===== src/rtl/mux_n_pipe.sv =====
// N-way registered mux feeding a two-entry skid buffer with valid/ready on both sides.
// Optional sticky out-of-range select flag enabled by `define MUX_N_PIPE_SEL_CHECK_EN.
module mux_n_pipe #(
    parameter int unsigned WIDTH  = 32,
    parameter int unsigned NUM_IN = 4,
    localparam int unsigned SEL_W = $clog2(NUM_IN)
) (
    input  logic                    clk,
    input  logic                    reset,
    input  logic [NUM_IN*WIDTH-1:0] in_data,
    input  logic [SEL_W-1:0]        seletor,
    input  logic                    in_valid,
    output logic                    in_ready,
    output logic [WIDTH-1:0]        out_data,
    output logic                    out_valid,
    input  logic                    out_ready,
    output logic                    sel_err
);

    typedef enum logic [1:0] {
        EMPTY = 2'd0,
        ONE   = 2'd1,
        FULL  = 2'd2
    } state_t;

    state_t           state_q, state_d;
    logic [WIDTH-1:0] main_q, main_d;
    logic [WIDTH-1:0] skid_q, skid_d;
    logic             in_ready_q, in_ready_d;
    logic [WIDTH-1:0] item;
    logic [31:0]      sel_idx;
    logic             acc;
    logic             xfer;

    assign sel_idx   = 32'(seletor);
    assign out_valid = (state_q != EMPTY);
    assign out_data  = main_q;
    assign in_ready  = in_ready_q;
    assign acc       = in_valid & in_ready_q;
    assign xfer      = out_valid & out_ready;

    // Out-of-range selects fall through to the all-zero default.
    always_comb begin
        item = '0;
        for (int unsigned k = 0; k < NUM_IN; k++) begin
            if (sel_idx == k) item = in_data[k*WIDTH +: WIDTH];
        end
    end

    always_comb begin
        state_d = state_q;
        main_d  = main_q;
        skid_d  = skid_q;
        unique case (state_q)
            EMPTY: begin
                if (acc) begin
                    main_d  = item;
                    state_d = ONE;
                end
            end
            ONE: begin
                if (acc && xfer) begin
                    main_d = item;
                end else if (acc) begin
                    skid_d  = item;
                    state_d = FULL;
                end else if (xfer) begin
                    state_d = EMPTY;
                end
            end
            FULL: begin
                if (xfer) begin
                    main_d  = skid_q;
                    state_d = ONE;
                end
            end
            default: state_d = EMPTY;
        endcase
        // Registered ready looks ahead at the next state, so out_ready never reaches in_ready combinationally.
        in_ready_d = (state_d != FULL);
    end

    always_ff @(posedge clk or negedge reset) begin
        if (!reset) begin
            state_q    <= EMPTY;
            main_q     <= '0;
            skid_q     <= '0;
            in_ready_q <= 1'b0;
        end else begin
            state_q    <= state_d;
            main_q     <= main_d;
            skid_q     <= skid_d;
            in_ready_q <= in_ready_d;
        end
    end

`ifdef MUX_N_PIPE_SEL_CHECK_EN
    logic sel_err_q, sel_err_d;

    always_comb begin
        sel_err_d = sel_err_q | (acc & (sel_idx >= NUM_IN));
    end

    always_ff @(posedge clk or negedge reset) begin
        if (!reset) sel_err_q <= 1'b0;
        else        sel_err_q <= sel_err_d;
    end

    assign sel_err = sel_err_q;
`else
    assign sel_err = 1'b0;
`endif

endmodule

===== config.mk =====
export PLATFORM = ihp-sg13g2
export DESIGN_NAME = mux_n_pipe
export DESIGN_NICKNAME = d
export VERILOG_FILES = /design/src/rtl/mux_n_pipe.sv
export SDC_FILE = /design/constraint.sdc
export NUM_CORES = 1
export LEC_CHECK = 0
export CORE_ASPECT_RATIO = 0.9
export CORE_MARGIN = 20
export CORE_UTILIZATION = 30
export CTS_BUF_LIST = sg13g2_buf_8
export DETAILED_ROUTE_END_ITERATION = 8
export DONT_BUFFER_PORTS = 1
export GPL_ROUTABILITY_DRIVEN = 0
export SLEW_MARGIN = 20
export SYNTH_ARGS = -nofsm -noshare
export SYNTH_HDL_FRONTEND = slang
export SYNTH_SLANG_ARGS = --single-unit

===== constraint.sdc =====
create_clock -name clk -period 0.9 [get_ports clk]
set_input_delay 0.045 -clock clk [delete_from_list [all_inputs] [get_ports clk]]
set_output_delay 0.045 -clock clk [all_outputs]
set_load 0.1 [all_outputs]

# After elaboration in Yosys (flattened, before gate mapping)
# Cells that the tools add are included.
[totals]
regBits = 67
input_bits = 134
elab_cells = 37
[op_classes]
muxes = 14
n_reduce_logical = 7
eq_ne = 9
bitwise = 3
[op_table]
columns = ["op", "n"]
rows = [
  ["$mux 32", 7],
  ["$pmux 32 s3", 1],
  ["$logic_not 32->1", 1],
  ["$mux 2", 5],
  ["$ne 2x2->1 const B", 4],
  ["$eq 2x2->1 const B", 3],
  ["$pmux 2 s3", 1],
  ["$eq 2x1->1 const B", 2],
  ["$reduce_and 4->1", 1],
  ["$reduce_and 3->1", 1],
  ["$reduce_bool 3->1", 1],
  ["$and 1x1->1", 2],
  ["$logic_not 2->1", 1],
  ["$reduce_bool 2->1", 1],
  ["$logic_and 1x1->1", 1],
  ["$not 1->1", 1],
]

# Logic depth before layout (Yosys ltp)
[logic_depth]
ltp_word = 7
ltp_mapped = 7

# Worst setup path after synthesis
# Ideal clock, no wire load.
[synth_path]
path_kind = "reg-to-reg"
startpoint = "reg in_ready_q (netlist: in_ready)"
endpoint = "reg main_q[0] (netlist: out_data[0])"
arrival_ps = 1140
path_slack_ps = -364
path_stages_with_launch = 7
path_cell_list = "dfrbpq_1 -> nand3b_1 -> a21o_1 -> and2_1 -> buf_8 -> buf_16 -> mux2_1"
[synth_via]
elab_chain_cells = 4
elab_cells_between_ends = 5
[synth_lines]
columns = ["item", "line", "rtl"]
rows = [
  ["start, declared", "29", "logic in_ready_q, in_ready_d;"],
  ["start signal, assigned", "93", "in_ready_q <= in_ready_d;"],
  ["$and 1x1->1 (*)", "39", "assign acc = in_valid & in_ready_q;"],
  ["$logic_and 1x1->1", "62", "if (acc && xfer) begin"],
  ["$ne 2x2->1 (no line)", "n/a", ""],
  ["$reduce_and 4->1 (no line) (*)", "n/a", ""],
  ["end signal, assigned", "91", "main_q <= main_d;"],
  ["end, declared", "27", "logic [WIDTH-1:0] main_q, main_d;"],
]
# Every way passes the cells marked *; elsewhere a longest branch is shown, timed or not.
# A chain may end at the register's enable or synchronous reset.

# Final worst setup path
[layout_path]
startpoint = "reg state_q[1]"
endpoint = "reg main_q[9] (netlist: out_data[9])"
[layout_via]
elab_chain_cells = 5
elab_cells_between_ends = 12
[layout_lines]
columns = ["item", "line", "rtl"]
rows = [
  ["start, declared", "26", "state_t state_q, state_d;"],
  ["start signal, assigned", "90", "state_q <= state_d;"],
  ["$reduce_bool 2->1", "36", "assign out_valid = (state_q != EMPTY);"],
  ["$and 1x1->1", "40", "assign xfer = out_valid & out_ready;"],
  ["$logic_and 1x1->1", "62", ""],
  ["$ne 2x2->1 (no line)", "n/a", ""],
  ["$reduce_and 4->1 (no line)", "n/a", ""],
]
# Several ways; a longest one is shown, not always the timed one.

==> results by group <==
Worst setup path
  • Crit path DAT: 1.18 ns
  • CP cell instances: nand3b_1, a21o_1, and2_2, buf_8, buf_16, mux2_1
  • CP startpoint kind: register
  • Slowest cell delay on critical path: 0.19 ns
  • Crit-path slowest cell: dfrbpq_2
  • Crit path max fanout: 8
  • CP endpoint kind: register
  • WP data required: 1.01 ns
  • Critical setup path kind: register to register

Routing
  • Routed len/inst: 34.06 um
  • Initial DRC Count: 135
  • Final Routed Wirelength: 18.46 mm
  • Post-route ant nets: 0
  • Vias per cell: 6.478
  • Drt pass-1 iters: 4
  • DRC viols: 0
  • Via count: 3511

CTS
  • CTS buffer count: 17
  • Clock sinks: 67
  • Later-pin clock latency in the skew report: 0.24 ns
  • CTS tree: built
  • Clock Pin Slew Worst Setup and Hold Paths: 0.03 ns
  • Longest Clk Path Bufs: 2
  • # hold bufs at CTS: 1
  • Depth of the CTS H-tree: 4
  • Clock root buffer: buf_8

Yosys
  • Synth top area cells: dfrbpq_1, mux2_1, o21ai_1, nor2b_1, nor2_1
  • Top-area cell type share of the netlist area: 40.90%
  • Compound-Gate Fraction of Synth Area: 17.02%
  • Cell taking the most area after synthesis: dfrbpq_1
  • Post-synthesis simple-gate area fraction: 18.27%
  • Post-synthesis xor/xnor area fraction: 0%
  • Seq/Total Area, Yosys: 40.90%
  • Post-Syn Nets: 615
  • Syn Inst Count: 481
  • Cell Area, Synth: 0.008025 mm2
  • Mux cell area share after synthesis: 14.47%
  • Yosys reg bits: 67
  • Mapped Avg Cell Area: 16.68 um2
  • Synth warn: 1
  • Yosys cell types: 23
  • Main combinational cell family by area after synthesis: simple AND/OR/NAND/NOR gates

STA
  • Final Hold Viols: 67
  • Final setup fails: 65
  • RSZ-0062 raised after global routing: true
  • WHS: -0.08484 ns
  • Fin. max-slew vios: 0
  • Skew final: 0.01587 ns
  • FMAX: 0.9387 GHz
  • Worst slew pin tran: 0.2398 ns
  • Min Clock Period, post-route: 1.065 ns
  • Slew HR: 90.44%
  • Final worst slack: -0.1653 ns
  • Max-fanout violation count: 1
  • Final Cycle Share: 118.4%

Placement
  • Post-Place Setup Slack: -0.1825 ns
  • Placed cell count: 504
  • Hpwl dp: 14.40 mm
  • DP Area: 0.008032 mm2
  • Port bufs: 0

Floorplanning
  • Initial core utilization: 30.89%
  • Row Count: 40
  • Die area: 0.04145 mm2
  • CORE AREA: 0.02598 mm2
  • Io pins: 169
  • N_taps: 0
  • Die height: 195.2 um
  • Die span in x: 212.4 um

Finish
  • Ant diodes: 0
  • Non-filler instance count after layout: 542
  • Nets: 663
  • Finished Cell Area: 0.008782 mm2
  • Share of cells above drive strength 1: 15.68%
  • Layout area overhead: 9.428%
  • Fillers: 1706

Global routing
  • Initial antenna violation count: 0
  • Aggregate global routing overflow: 0
  • First-pass GRT wire length: 27.02 mm
  • Number of global-route vias before repair: 3656
  • Largest net degree at the start of global routing: 129
  • Tot GR Track Use: 5.916%

Power and ir drop
  • P_leak: 1128 nW
  • PD cells: 1676 mW/mm2
  • VDD IR max: 0.01117 V

Min path
  • Hold Crit Class: input port to async pin

Run status
  • Violated checks: hold timing, fanout limit, setup timing
  • Outcome: complete, but fails checks

Run
  • Max-capacitance violation count: 0
## cell usage after synthesis, drive strengths merged
library cell  count
and2             34
a221oi           32
nor3              1
and3              1
inv               2
tielo             1
o21ai            65
nor2b            65
mux2             64
a21o              1
nand2             2
a21oi            33
or2               2
nor2             66
dfrbpq           67
nand3b            1
buf              42
nand2b            2
## state kept, by name (all words and copies together) (netlist names)
signal,flops
out_data,32
state_q,2
skid_q,32
in_ready,1
## stage by stage
stage / TNS (ns) / utilization (%) / power (mW)
4_1_cts: -5.833 / 33.56 / 14.76
3_5_place_dp: -10.07 / 30.91 / 12.24
2_1_floorplan: -11.56 / - / 11.24
5_1_grt: -8.224 / 33.80 / 15.32
6_report: -8.520 / 33.80 / 14.72
3_3_place_gp: -6.965 / 30.91 / 12.14
## final timing paths
kind / slack [ns] / to / cells past startpoint / from
setup / recovery: -0.17 / out_data[9] / 6 / state_q[1]
hold / removal: -0.08 / skid_q[7] / 0 / reset
setup reg to reg: -0.17 / out_data[9] / 6 / state_q[1]
hold reg to reg: 0.32 / out_data[1] / 1 / out_data[1]
max in group asynchronous: 0.92 / out_data[24] / 0 / reset
min in group clk: 0.03 / state_q[0] / 3 / out_ready
## what timing repair did
action                                  CTS  global route
endpoints found under the hold margin    53            50
endpoints found under the setup margin   66            66
gates resized for setup                  23             8
pin swaps                                 6             5
gates cloned                              0             0
setup buffers                             5             1
## where the power goes
group	switching, mW	internal [mW]	total [mW]
Clock	0.916	1.42	2.34
Combinational	3.76	2.15	5.92
Sequential	0.473	5.99	6.46
## layout by cell type (no fill, tap or decap)
master and instances:
and2_2 2, nor2b_2 1, or2_1 2, nor3_2 1, dfrbpq_2 2, buf_2 40
tielo 1, and3_1 1, nand2b_2 1, o21ai_1 65, nor2b_1 64, nand2_1 2
a221oi_1 32, a21o_1 1, inv_1 17, dlygate4sd3_1 1, buf_1 9, buf_4 7
buf_16 5, and2_1 32, nand3b_1 1, mux2_1 64, buf_8 26, dfrbpq_1 65
nand2b_1 1, nor2_1 66, a21oi_1 33
## metal layers
metal,vias up,GRT usage [%],wire length [um]
Metal4,0,0.2960,519
Metal2,1592,13.56,9158
Metal3,76,10.16,8783
Metal1,1843,-,-
Metal5,-,0,0
## layout make-up
type / instances / area (um2) / share of cell area (%)
multi-input cells: 369 / 4010 / 45.66
flip-flops and latches: 67 / 3286 / 37.42
repair buffers: 71 / 985.2 / 11.22
clock buffers: 17 / 401.0 / 4.566
clock inverters: 15 / 81.65 / 0.9298
inverters: 2 / 10.89 / 0.1240
tie cells: 1 / 7.258 / 0.08264
## cell families (layout without fill, tap and decap cells)
logic type,count (synthesis),count (layout)
simple gates,174,174
compound gates,131,131
flops,67,67
mux,64,64
buf+inv,44,105
other cells,1,1
## critical path, delay by kind of cell, from the launching register on
family | cells | cell delay, ns
muxes | 1 | 0.12
and+or+nand+nor | 2 | 0.29
buffers and inverters | 2 | 0.20
AOI/OAI and AO/OA | 1 | 0.16
DFF | 1 | 0.19
Power figures use the tool's default switching activity.
